File: config.mk
export PLATFORM = ihp-sg13g2
export DESIGN_NAME = guess_game_n
export DESIGN_NICKNAME = d
export VERILOG_FILES = /design/src/rtl/guess_game_n.sv
export SDC_FILE = /design/constraint.sdc
export NUM_CORES = 1
export LEC_CHECK = 0
export BUFFER_PORTS_ARGS = -buffer_cell sg13g2_buf_2
export CAP_MARGIN = 20
export CORE_ASPECT_RATIO = 2
export CORE_MARGIN = 25
export CORE_UTILIZATION = 26
export CTS_CLUSTER_SIZE = 8
export DETAILED_ROUTE_END_ITERATION = 6
export PLACE_DENSITY = 0.51
export SLEW_MARGIN = 10
export SYNTH_ARGS = -nofsm -noshare
export SYNTH_HDL_FRONTEND = slang
export SYNTH_SLANG_ARGS = --single-unit
File: constraint.sdc
create_clock -name clock -period 1.7 [get_ports clock]
set_input_delay 0.425 -clock clock [delete_from_list [all_inputs] [get_ports clock]]
set_output_delay 0.425 -clock clock [all_outputs]
set_load 0.01 [all_outputs]
File: src/rtl/guess_game_n.sv
// Number guessing game: a free-running BCD counter supplies the secret, the player
// enters a DIGITS-digit guess one digit at a time and receives a Hi/Lo verdict.
//
// state  | meaning
// IDLE   | counter runs, "PLAY" shown, waiting for Ready to start a game
// ENTRY  | player edits guess digit Cursor (Iter) and confirms it (Ready)
// CMP    | single cycle: compare guess with secret, spend one guess on a miss
// RESULT | "Hi" or "Lo" shown, Ready starts the next guess
// WIN    | "YAY" shown, Ready returns to IDLE
// LOSE   | "LoSE" shown, Ready returns to IDLE
module guess_game_n #(
    parameter int DIGITS      = 4,
    parameter int MAX_GUESSES = 10
) (
    input  logic                clock,
    input  logic                Reset,
    input  logic                Ready,
    input  logic                Iter,
    output logic [7*DIGITS-1:0] Digits,
    output logic [2:0]          Cursor,
    output logic [3:0]          Remaining,
    output logic                Win,
    output logic                Lose
);

    typedef enum logic [2:0] {
        S_IDLE,
        S_ENTRY,
        S_CMP,
        S_RESULT,
        S_WIN,
        S_LOSE
    } state_t;

    localparam logic [6:0] SEG_BLANK = 7'b1111111;
    localparam logic [6:0] SEG_H     = 7'b1001000;
    localparam logic [6:0] SEG_I     = 7'b1001111;
    localparam logic [6:0] SEG_L     = 7'b1110001;
    localparam logic [6:0] SEG_O     = 7'b1100010;
    localparam logic [6:0] SEG_Y     = 7'b1000100;
    localparam logic [6:0] SEG_A     = 7'b0001000;
    localparam logic [6:0] SEG_P     = 7'b0011000;
    localparam logic [6:0] SEG_S     = 7'b0100100;
    localparam logic [6:0] SEG_E     = 7'b0110000;

    localparam logic [2:0] CURSOR_TOP = 3'(DIGITS - 1);
    localparam logic [3:0] GUESS_BUDGET = 4'(MAX_GUESSES);

    state_t                    state;
    logic                      ready_q;
    logic                      iter_q;
    logic                      rdy_ev;
    logic                      itr_ev;
    logic [DIGITS-1:0][3:0]    counter;
    logic [DIGITS-1:0][3:0]    counter_next;
    logic [DIGITS-1:0][3:0]    secret;
    logic [DIGITS-1:0][3:0]    guess;
    logic                      guess_hi;
    logic                      carry;
    logic [3:0]                cur_digit;
    logic [3:0]                cur_digit_inc;
    logic [3:0]                remaining_dec;

    assign rdy_ev = Ready & ~ready_q;
    assign itr_ev = Iter & ~iter_q;

    function automatic logic [6:0] seg_num(input logic [3:0] d);
        case (d)
            4'd0:    seg_num = 7'b0000001;
            4'd1:    seg_num = 7'b1001111;
            4'd2:    seg_num = 7'b0010010;
            4'd3:    seg_num = 7'b0000110;
            4'd4:    seg_num = 7'b1001100;
            4'd5:    seg_num = 7'b0100100;
            4'd6:    seg_num = 7'b0100000;
            4'd7:    seg_num = 7'b0001111;
            4'd8:    seg_num = 7'b0000000;
            4'd9:    seg_num = 7'b0000100;
            default: seg_num = SEG_BLANK;
        endcase
    endfunction

    // BCD ripple increment: each digit wraps 9->0 and carries into the next
    always_comb begin
        counter_next = counter;
        carry        = 1'b1;
        for (int k = 0; k < DIGITS; k++) begin
            if (carry) begin
                if (counter[k] == 4'd9) begin
                    counter_next[k] = 4'd0;
                end else begin
                    counter_next[k] = counter[k] + 4'd1;
                    carry           = 1'b0;
                end
            end
        end
    end

    always_comb begin
        cur_digit = 4'd0;
        for (int k = 0; k < DIGITS; k++) begin
            if (Cursor == 3'(k)) begin
                cur_digit = guess[k];
            end
        end
        cur_digit_inc = (cur_digit == 4'd9) ? 4'd0 : cur_digit + 4'd1;
    end

    assign remaining_dec = Remaining - 4'd1;

    always_ff @(posedge clock) begin
        if (Reset) begin
            state     <= S_IDLE;
            ready_q   <= 1'b1;
            iter_q    <= 1'b1;
            counter   <= '0;
            secret    <= '0;
            guess     <= '0;
            guess_hi  <= 1'b0;
            Cursor    <= 3'd0;
            Remaining <= GUESS_BUDGET;
            Win       <= 1'b0;
            Lose      <= 1'b0;
        end else begin
            ready_q <= Ready;
            iter_q  <= Iter;
            if (state == S_IDLE) begin
                counter <= counter_next;
            end
            case (state)
                S_IDLE: begin
                    if (rdy_ev) begin
                        secret    <= counter;
                        guess     <= '0;
                        Cursor    <= CURSOR_TOP;
                        Remaining <= GUESS_BUDGET;
                        state     <= S_ENTRY;
                    end
                end
                S_ENTRY: begin
                    // increment lands on the current digit before the cursor moves
                    if (itr_ev) begin
                        for (int k = 0; k < DIGITS; k++) begin
                            if (Cursor == 3'(k)) begin
                                guess[k] <= cur_digit_inc;
                            end
                        end
                    end
                    if (rdy_ev) begin
                        if (Cursor == 3'd0) begin
                            state <= S_CMP;
                        end else begin
                            Cursor <= Cursor - 3'd1;
                        end
                    end
                end
                S_CMP: begin
                    if (guess == secret) begin
                        state <= S_WIN;
                        Win   <= 1'b1;
                    end else begin
                        // BCD digits order the same way as the packed binary vector
                        guess_hi  <= (guess > secret);
                        Remaining <= remaining_dec;
                        if (remaining_dec == 4'd0) begin
                            state <= S_LOSE;
                            Lose  <= 1'b1;
                        end else begin
                            state <= S_RESULT;
                        end
                    end
                end
                S_RESULT: begin
                    if (rdy_ev) begin
                        guess  <= '0;
                        Cursor <= CURSOR_TOP;
                        state  <= S_ENTRY;
                    end
                end
                S_WIN, S_LOSE: begin
                    if (rdy_ev) begin
                        Win   <= 1'b0;
                        Lose  <= 1'b0;
                        state <= S_IDLE;
                    end
                end
                default: begin
                    state <= S_IDLE;
                end
            endcase
        end
    end

    always_comb begin
        Digits = '1;
        case (state)
            S_IDLE: begin
                Digits[27:0] = {SEG_P, SEG_L, SEG_A, SEG_Y};
            end
            S_ENTRY, S_CMP: begin
                for (int k = 0; k < DIGITS; k++) begin
                    Digits[7*k +: 7] = seg_num(guess[k]);
                end
            end
            S_RESULT: begin
                Digits[13:0] = guess_hi ? {SEG_H, SEG_I} : {SEG_L, SEG_O};
            end
            S_WIN: begin
                Digits[20:0] = {SEG_Y, SEG_A, SEG_Y};
            end
            S_LOSE: begin
                Digits[27:0] = {SEG_L, SEG_O, SEG_S, SEG_E};
            end
            default: begin
                Digits = '1;
            end
        endcase
    end

endmodule

==> results.md, run 1 <==
- Worst Clk Skew: 0.009871 ns
- Power per cell area: 414.8 nW/um^2
- Worst EP required: 1.27 ns
- Area share of the largest cell type after synthesis: 44.52%
- Vias: 5252
- Crit path DAT: 1.19 ns
- Clk buf depth: 2
- H-tree lvl count: 4
- Row count: 73
- CTS buffer count: 17
- First-pass GRT wire length: 34.86 mm
- Setup TNS: 0 ns
- Post-synthesis area per instance: 14.86 sq um
- Netlist cell types: 41
- CTS sink count: 91
- Post-Syn Instances: 674
- Gpl congestion: 0.4923
- Antenna violations before repair: 0
- DP HPWL: 19.40 mm
- Reg clk slew, reported paths: 0.03 ns
- Critical Path Most Common Cell: buf_4
- Slew Limit Fails: 0
- Later-pin clock latency in the skew report: 0.31 ns
- Fin. Hold Viols: 0
- Outcome: complete, but fails checks
- Max Cap Viol: 0
- GRT overflow: 0
- Post-placement cell count: 898
- Antenna diode count: 0
- Die height: 327.6 microns
- Vias in the first global route: 4938
- Initial Util: 26.26%
- Crit path kind: flop to primary output
- Fin crit share: 94.98%
- Max-fanout violation count: 1
- Filler instances: 2572
- Most common library cells after synthesis: dfrbpq_1 (91), nand2_1 (86), o21ai_1 (62), a21oi_1 (54), nor2_1 (54)
- Iteration-0 DRC Markers: 413
- Tightest Hold Check Type: primary input to flop
- WHS: 0.2960 ns
- Synth Flop Type: dfrbpq_1
- Core Box Area: 38150 sq um
- Most common cell in the netlist: dfrbpq_1
- Die width: 188.8 microns
- GR Util All Layers: 5.157%
- Cell chain of the critical path: buf_4 -> buf_4 -> nor2_2 -> a22oi_1 -> o21ai_1 -> buf_2
- VDD IR-drop max: 13.17 mV
- DRC violations left: 0
- Synth top area cells: dfrbpq_1 (45%), nand2_1 (6.2%), o21ai_1 (5.6%), a21oi_1 (4.9%), nor2_1 (3.9%)
- Largest net degree at the start of global routing: 17
- First-pass detailed-route iteration total: 5
- Setup crit start kind: flop
- Crit. End Element: primary output
- I/O Buffers: 40
- CTS tree: built
- Cell area after layout: 12840 sq um
- Avg WL per Cell: 25.10 microns
- Crit path time final: 1.615 ns
- Fmax: 619.3 MHz
- Tot Pwr: 5.324 mW
- Fraction of layout cells with a size suffix above 1: 19.08%
- Synthesized flop and latch total: 91
- Final Core Density: 33.65%
- Pre-CTS WS: -0.1778 ns
- Failing checks: max-fanout violations
- Post-synthesis sequential area ratio: 44.52%
- Unrepaired setup endpoints after global routing: true
- Layout Cells excl Fill: 938
- FF/Latch Area: 4471 sq um
- Post-DP Area: 11590 sq um
- Final setup violation count: 0
- P_leak: 1634 nW
- Final #Nets: 939
- Area leader, netlist: dfrbpq_1
- Final WS setup: 0.08528 ns
- Tapcells: 0
- CP max-delay cell: dfrbpq_2
- Drt total wl: 23.54 mm
- Worst slew pin tran: 0.3310 ns
- Io pins: 41
- Area of the multi-input gates: 4823 sq um
- Vias/cell: 5.599
- Root buf cell: buf_8
- Antenna Nets Post-Route: 0
- Die area: 61840 sq um
- Worst-path fanout max: 8
- # hold bufs at CTS: 0
- Slew headroom: 86.80%
- CP max stage delay: 0.23 ns
- YS warnings: 1
- Synth-to-layout area growth: 28.15%
- Synthesized area: 10020 sq um
path summary, 6_finish.rpt:
path	start	endpoint	slack, ns	cells after the start
setup / recovery	state[2]	Digits[0]	0.09	6
hold / removal	Iter	iter_q	0.30	2
setup reg to reg	Cursor[1]	flop	0.09	11
hold reg to reg	secret[8]	secret[8]	0.30	2
where the power goes:
group | total, mW | internal, mW | switching (mW)
clock network | 2.09 | 1.42 | 0.668
registers | 2.93 | 2.91 | 0.0207
logic | 0.303 | 0.125 | 0.177
total | 5.32 | 4.46 | 0.866
worst max-delay path, delay by kind of cell, from the launching register on:
family	cells	cell delay (ns)
AOI/OAI and AO/OA	2	0.19
buffers and inverters	3	0.33
DFF	1	0.23
and+or+nand+nor	1	0.14
cells in the final DEF, fill, tap and decap left out, types with 5 or more instances in the layout:
cell / n
nand3_1: 23
buf_4: 13
nand2_1: 78
a21o_1: 5
nor2_2: 14
a22oi_1: 25
a21oi_2: 12
buf_2: 68
and2_1: 9
a221oi_1: 9
tiehi: 91
xor2_1: 6
dfrbpq_1: 84
nand4_1: 6
nor3_1: 23
inv_2: 11
buf_1: 110
buf_16: 16
nor2b_1: 17
o21ai_1: 62
mux2_1: 7
buf_8: 10
or2_1: 9
inv_1: 38
dfrbpq_2: 7
nor2_1: 45
xnor2_1: 11
nand2_2: 12
nand3b_1: 6
nand2b_1: 30
a21oi_1: 51
layout make-up:
class	instances	share of cell area, %
sequential	91	34.83
inverter	46	2.248
multi-input combinational	488	37.57
timing repair buffer	200	14.15
tie	91	5.146
clock buffer	17	5.838
clock inverter	5	0.2120
timing repair:
item | 4_1_cts | 5_1_grt
resized for setup | 29 | 53
pin swaps | 3 | 24
setup buffers | 4 | 14
setup endpoints to repair | 39 | 61
kinds of logic after synthesis:
kind of cell           share of synthesized area [%]
AO/OA/AOI/OAI                                  16.59
XOR/XNOR                                       2.464
buffers and inverters                          8.352
flip-flops                                     44.52
multiplexers                                   2.609
other                                        0.07247
AND/OR/NAND/NOR                                25.40
layer usage:
layer | up-vias | wire length, microns | global-route usage [%] | share of wire (%)
Metal1 | 2796 | - | - | -
Metal2 | 2263 | 14590 | 15.48 | 62
Metal3 | 191 | 6886 | 5.482 | 29
Metal4 | 2 | 2058 | 0.9595 | 8.7
Metal5 | - | 5 | 0 | 0.021
(Power assumes the default switching activity.)
==> inputs of run 2 (changes only) <==
--- a/config.mk
+++ b/config.mk
@@ -12,7 +12,7 @@
 export CORE_UTILIZATION = 26
 export CTS_CLUSTER_SIZE = 8
 export DETAILED_ROUTE_END_ITERATION = 6
-export PLACE_DENSITY = 0.51
+export PLACE_DENSITY = 0.44
 export SLEW_MARGIN = 10
 export SYNTH_ARGS = -nofsm -noshare
 export SYNTH_HDL_FRONTEND = slang
==> run 2 against run 1 <==
The run still ends with max-fanout violations unresolved. Global-route usage grew 0.23 points. Critical path depth grew 5. Die area is the same. Cell count grew 2.2%. Clock skew shrank 0.0025 ns. Power grew 0.68%. Hold slack is essentially flat. Final area grew 2.4%. Sequential cell count is the same. Combinational power grew 6.6%. Critical path type is now flop to flop. Largest power group unchanged. Highest routed layer unchanged.
==> results.md, run 2 (same netlist as run 1, synthesis figures left out) <==
- Outcome: complete, but fails checks (unchanged)
- Failing checks: max-fanout violations (unchanged)
- Iteration-0 DRC Markers: 351 (was 413)
- Io pins: 41 (unchanged)
- Largest net degree at the start of global routing: 17 (unchanged)
- Vias/cell: 5.503 (was 5.599)
- Power per cell area: 407.7 nW/um^2 (was 414.8 nW/um^2)
- Fraction of layout cells with a size suffix above 1: 18.77% (was 19.08%)
- Max-fanout violation count: 1 (unchanged)
- Initial Util: 26.26% (unchanged)
- Reg clk slew, reported paths: 0.03 ns (about the same)
- DRC violations left: 0 (unchanged)
- Fin. Hold Viols: 0 (unchanged)
- Most frequent cells in the layout: buf_1 (122), tiehi (91), dfrbpq_1 (87) (was buf_1 (110), tiehi (91), dfrbpq_1 (84))
- Slew Limit Fails: 0 (unchanged)
- Final #Nets: 960 (was 939)
- Gpl congestion: 0.4881 (was 0.4923)
- Avg WL per Cell: 25.64 microns (was 25.10 microns)
- Core Box Area: 38150 sq um (unchanged)
- Die area: 61840 sq um (unchanged)
- Final setup violation count: 0 (unchanged)
- Vias in the first global route: 4937 (was 4938)
- Drt total wl: 24.59 mm (was 23.54 mm)
- Root buf cell: buf_8 (unchanged)
- # hold bufs at CTS: 0 (unchanged)
- WHS: 0.2962 ns (was 0.2960 ns)
- CTS buffer count: 17 (unchanged)
- Most common cell after layout, fill and taps aside: buf_1 (unchanged)
- Die height: 327.6 microns (unchanged)
- Crit path DAT: 1.87 ns (was 1.19 ns)
- Row count: 73 (unchanged)
- Vias: 5277 (was 5252)
- Fmax: 592.2 MHz (was 619.3 MHz)
- I/O Buffers: 40 (unchanged)
- First-pass GRT wire length: 35.99 mm (was 34.86 mm)
- Worst EP required: 1.89 ns (was 1.27 ns)
- Worst Clk Skew: 0.007413 ns (was 0.009871 ns)
- Synth-to-layout area growth: 31.27% (was 28.15%)
- Setup crit start kind: flop (unchanged)
- Slew headroom: 85.26% (was 86.80%)
- Clk buf depth: 2 (unchanged)
- Antenna diode count: 0 (unchanged)
- Worst slew pin tran: 0.3696 ns (was 0.3310 ns)
- H-tree lvl count: 4 (unchanged)
- Tapcells: 0 (unchanged)
- Crit path kind: flop to flop (was flop to primary output)
- Fin crit share: 99.33% (was 94.98%)
- GRT overflow: 0 (unchanged)
- Max Cap Viol: 0 (unchanged)
- Worst-path fanout max: 6 (was 8)
- Crit path time final: 1.689 ns (was 1.615 ns)
- CTS tree: built (unchanged)
- GR Util All Layers: 5.384% (was 5.157%)
- Unrepaired setup endpoints after global routing: true (unchanged)
- Later-pin clock latency in the skew report: 0.31 ns (about the same)
- Die width: 188.8 microns (unchanged)
- DP HPWL: 20.05 mm (was 19.40 mm)
- Final Core Density: 34.47% (was 33.65%)
- Antenna violations before repair: 0 (unchanged)
- VDD IR-drop max: 4.952 mV (was 13.17 mV)
- Antenna Nets Post-Route: 0 (unchanged)
- First-pass detailed-route iteration total: 5 (unchanged)
- Crit. End Element: flop (was primary output)
- CTS sink count: 91 (unchanged)
- P_leak: 1609 nW (was 1634 nW)
- Tightest Hold Check Type: primary input to flop (unchanged)
==> run 2: changes by cell type in the layout (fill, tap and decap cells not counted), moves of 2 or more <==
cell,change
buf_1,+12
buf_16,+2
buf_8,+6
dfrbpq_1,+3
dfrbpq_2,-3
nor2_1,+2
nor2_2,-2
nor2b_1,+2
nor2b_2,-2
==> run 2: routing by layer <==
layer	vias to the layer above	routed length [microns]	part of all wire (%)	GRT usage, %
Metal1	2834	-	-	-
Metal2	2302	15400	63	16.13
Metal3	137	7472	30	5.865
Metal4	4	1665	6.8	0.8521
Metal5	-	41	0.17	0
==> run 2: path summary, 6_finish.rpt <==
check        slack (ns)  depth (start not counted)   endpoint  startpoint
min                0.30                          2     iter_q        Iter
max                0.01                         11       flop   Cursor[0]
max reg2reg        0.01                         11       flop   Cursor[0]
min reg2reg        0.31                          2  secret[6]   secret[6]
==> run 2: layout make-up <==
cell class              count  area [sq um]
clock buffers              17         749.3
clock inverters             5         27.22
fillers                  2617         25000
inverters                  46         286.7
multi-input cells         488          4808
flip-flops and latches     91          4465
tie cells                  91         660.4
repair buffers            221          2150
==> run 2: critical path: stages, from the launching register on <==
cell	delay, ns
dfrbpq_2	0.24
mux2_2	0.20
a22oi_1	0.14
buf_1	0.12
nand2b_1	0.07
nand3_1	0.18
a22oi_1	0.18
or2_1	0.16
buf_8	0.10
inv_8	0.02
o21ai_1	0.09
nand3_1	0.08
==> run 2: what timing repair did <==
action	4_1_cts	5_1_grt
pin swaps	4	43
setup buffers	2	22
setup endpoints to repair	38	56
endpoints found under the hold margin	0	0
resized for setup	29	60
==> run 2: stage by stage <==
step                TNS, ns  instance area, sq um  setup slack [ns]  instances  power [mW]
floorplan                 0                 10670           0.03239        764       3.148
global placement     -3.864                 11780           -0.2354        913       3.250
detailed placement   -3.745                 11780           -0.2282        913       3.249
CTS                       0                 12670         0.0009069        937       5.395
global route         -1.485                 13150          -0.08065        959       5.538
finish                    0                 13150           0.01133        959       5.360
==> run 2: where the power goes <==
part	internal, mW	total [mW]	switching (mW)
Sequential	2.91	2.93	0.0155
Clock	1.42	2.11	0.690
Combinational	0.141	0.323	0.181
Total	4.47	5.36	0.887
==> inputs of run 3 (changes only) <==
--- a/config.mk
+++ b/config.mk
@@ -5,14 +5,14 @@
 export SDC_FILE = /design/constraint.sdc
 export NUM_CORES = 1
 export LEC_CHECK = 0
-export BUFFER_PORTS_ARGS = -buffer_cell sg13g2_buf_2
 export CAP_MARGIN = 20
 export CORE_ASPECT_RATIO = 2
 export CORE_MARGIN = 25
 export CORE_UTILIZATION = 26
 export CTS_CLUSTER_SIZE = 8
 export DETAILED_ROUTE_END_ITERATION = 6
-export PLACE_DENSITY = 0.44
+export DONT_BUFFER_PORTS = 1
+export PLACE_DENSITY = 0.43
 export SLEW_MARGIN = 10
 export SYNTH_ARGS = -nofsm -noshare
 export SYNTH_HDL_FRONTEND = slang
==> run 3 against run 2 <==
Clock-buffer cell count unchanged. Cell count down 5.4%. The flow still finishes with violations (max-fanout violations). Via count down 4.5%. Utilization down 1.7 points. Hold slack worse by 0.11 ns. Sequential cell count unchanged. First-iteration DRC count down 15%. Maximum frequency up 5.3%.
==> results.md, run 3 (same netlist as run 1, synthesis figures left out) <==
- Clk buf depth: 2 (unchanged)
- Fin crit share: 94.30% (was 99.33%)
- Crit path kind: flop to flop (unchanged)
- Worst slew pin tran: 0.2636 ns (was 0.3696 ns)
- Post-placement cell count: 868 (was 913)
- Unrepaired setup endpoints after global routing: true (unchanged)
- Gpl congestion: 0.4970 (was 0.4881)
- DRC violations left: 0 (unchanged)
- Iteration-0 DRC Markers: 299 (was 351)
- Final #Nets: 908 (was 960)
- Crit. End Element: flop (unchanged)
- Max Cap Viol: 0 (unchanged)
- Die width: 188.8 microns (unchanged)
- Most common cell after layout, fill and taps aside: buf_1 (unchanged)
- Later-pin clock latency in the skew report: 0.31 ns (about the same)
- Max-fanout violation count: 1 (unchanged)
- Vias/cell: 5.555 (was 5.503)
- FF/Latch Area: 4473 sq um (was 4465 sq um)
- Tightest Hold Check Type: primary input to flop (unchanged)
- WHS: 0.1866 ns (was 0.2962 ns)
- Routed Metal4 length: 1.792 mm (was 1.665 mm)
- Tapcells: 0 (unchanged)
- Layout Cells excl Fill: 907 (was 959)
- Antenna Nets Post-Route: 0 (unchanged)
- Worst Clk Skew: 0.007649 ns (was 0.007413 ns)
- First-pass detailed-route iteration total: 5 (unchanged)
- First-pass GRT wire length: 35.47 mm (was 35.99 mm)
- Slew headroom: 89.49% (was 85.26%)
- DP HPWL: 19.53 mm (was 20.05 mm)
- Drt total wl: 23.88 mm (was 24.59 mm)
- Reg clk slew, reported paths: 0.03 ns (about the same)
- Die height: 327.6 microns (unchanged)
- CTS tree: built (unchanged)
- Die area: 61840 sq um (unchanged)
- I/O Buffers: 0 (was 40)
- Io pins: 41 (unchanged)
- Fin. Hold Viols: 0 (unchanged)
- Antenna diode count: 0 (unchanged)
- Avg WL per Cell: 26.33 microns (was 25.64 microns)
- GR Util All Layers: 5.336% (was 5.384%)
- Setup TNS: 0 ns (unchanged)
- Worst EP required: 1.85 ns (was 1.89 ns)
- Failing checks: max-fanout violations (unchanged)
- Largest net degree at the start of global routing: 59 (was 17)
- Power per cell area: 424.0 nW/um^2 (was 407.7 nW/um^2)
- Tot Pwr: 5.299 mW (was 5.360 mW)
- Fmax: 623.8 MHz (was 592.2 MHz)
- Outcome: complete, but fails checks (unchanged)
- VDD IR-drop max: 7.123 mV (was 4.952 mV)
- Initial Util: 26.26% (unchanged)
- Vias in the first global route: 4802 (was 4937)
- P_leak: 1641 nW (was 1609 nW)
- Slew Limit Fails: 0 (unchanged)
- DR WL Metal3: 7.556 mm (was 7.472 mm)
- Antenna violations before repair: 0 (unchanged)
- Metal2 wire length: 14.50 mm (was 15.40 mm)
- CTS sink count: 91 (unchanged)
- Final setup violation count: 0 (unchanged)
- Row count: 73 (unchanged)
- Most frequent cells in the layout: buf_1 (121), tiehi (91), dfrbpq_1 (83) (was buf_1 (122), tiehi (91), dfrbpq_1 (87))
- Area of the multi-input gates: 4768 sq um (was 4808 sq um)
- Fraction of layout cells with a size suffix above 1: 13.45% (was 18.77%)
- Root buf cell: buf_8 (unchanged)
- GRT overflow: 0 (unchanged)
- CTS buffer count: 17 (unchanged)
- H-tree lvl count: 4 (unchanged)
- Vias: 5038 (was 5277)
- Crit path time final: 1.603 ns (was 1.689 ns)
- Synth-to-layout area growth: 24.76% (was 31.27%)
- Setup crit start kind: flop (unchanged)
- Filler instances: 2637 (was 2617)
- Core Box Area: 38150 sq um (unchanged)
- Crit path DAT: 1.75 ns (was 1.87 ns)
- Worst-path fanout max: 5 (was 6)
==> run 3: final cells by class <==
| cell class | count | area share [%] |
|---|---|---|
| multi-input combinational | 488 | 38.16 |
| sequential | 91 | 35.79 |
| timing repair buffer | 169 | 12.33 |
| clock buffer | 17 | 5.997 |
| tie | 91 | 5.285 |
| inverter | 46 | 2.222 |
| clock inverter | 5 | 0.2178 |
==> run 3: repair_timing <==
action,CTS,global route
hold buffers,0,0
resized for setup,28,36
pin swaps,10,23
setup endpoints to repair,34,59
setup buffers,4,13
==> run 3: metal layers <==
layer	GRT usage (%)	part of all wire (%)	vias to the layer above
Metal5	0	0.13	-
Metal4	1.103	7.5	4
Metal3	6.060	32	118
Metal2	15.41	61	2189
Metal1	-	-	2727
==> run 3: final timing paths <==
check                               start      endpoint  slack, ns  cells after the start
worst min register to register  secret[8]     secret[8]       0.30                      2
worst max-delay path             guess[0]  Remaining[2]        0.1                      9
worst min-delay path                Reset     secret[6]       0.19                      1
worst max register to register   guess[0]  Remaining[2]        0.1                      9
==> run 3: critical path, cell delays in order (launching register included) <==
cell and delay [ns]:
dfrbpq_1 0.26, xnor2_1 0.13, nand4_1 0.15, nor3_2 0.13, and4_2 0.25, a21oi_1 0.10, buf_1 0.13, nand3_1 0.08
nand2_1 0.06, a221oi_1 0.16
==> run 3: through the flow <==
stage          setup WS, ns  utilization [%]  cell area (sq um)
2_1_floorplan       0.03239                -              10670
3_3_place_gp       -0.07835            29.65              11310
3_5_place_dp       -0.07144            29.65              11310
4_1_cts            0.003709            32.03              12220
5_1_grt            -0.02016            32.76              12500
6_report            0.09686            32.76              12500
==> run 3: power breakdown <==
| group | total [mW] | internal (mW) | switching [mW] |
|---|---|---|---|
| combinational | 0.274 | 0.114 | 0.160 |
| clock | 2.10 | 1.42 | 0.675 |
| sequential | 2.93 | 2.91 | 0.0166 |
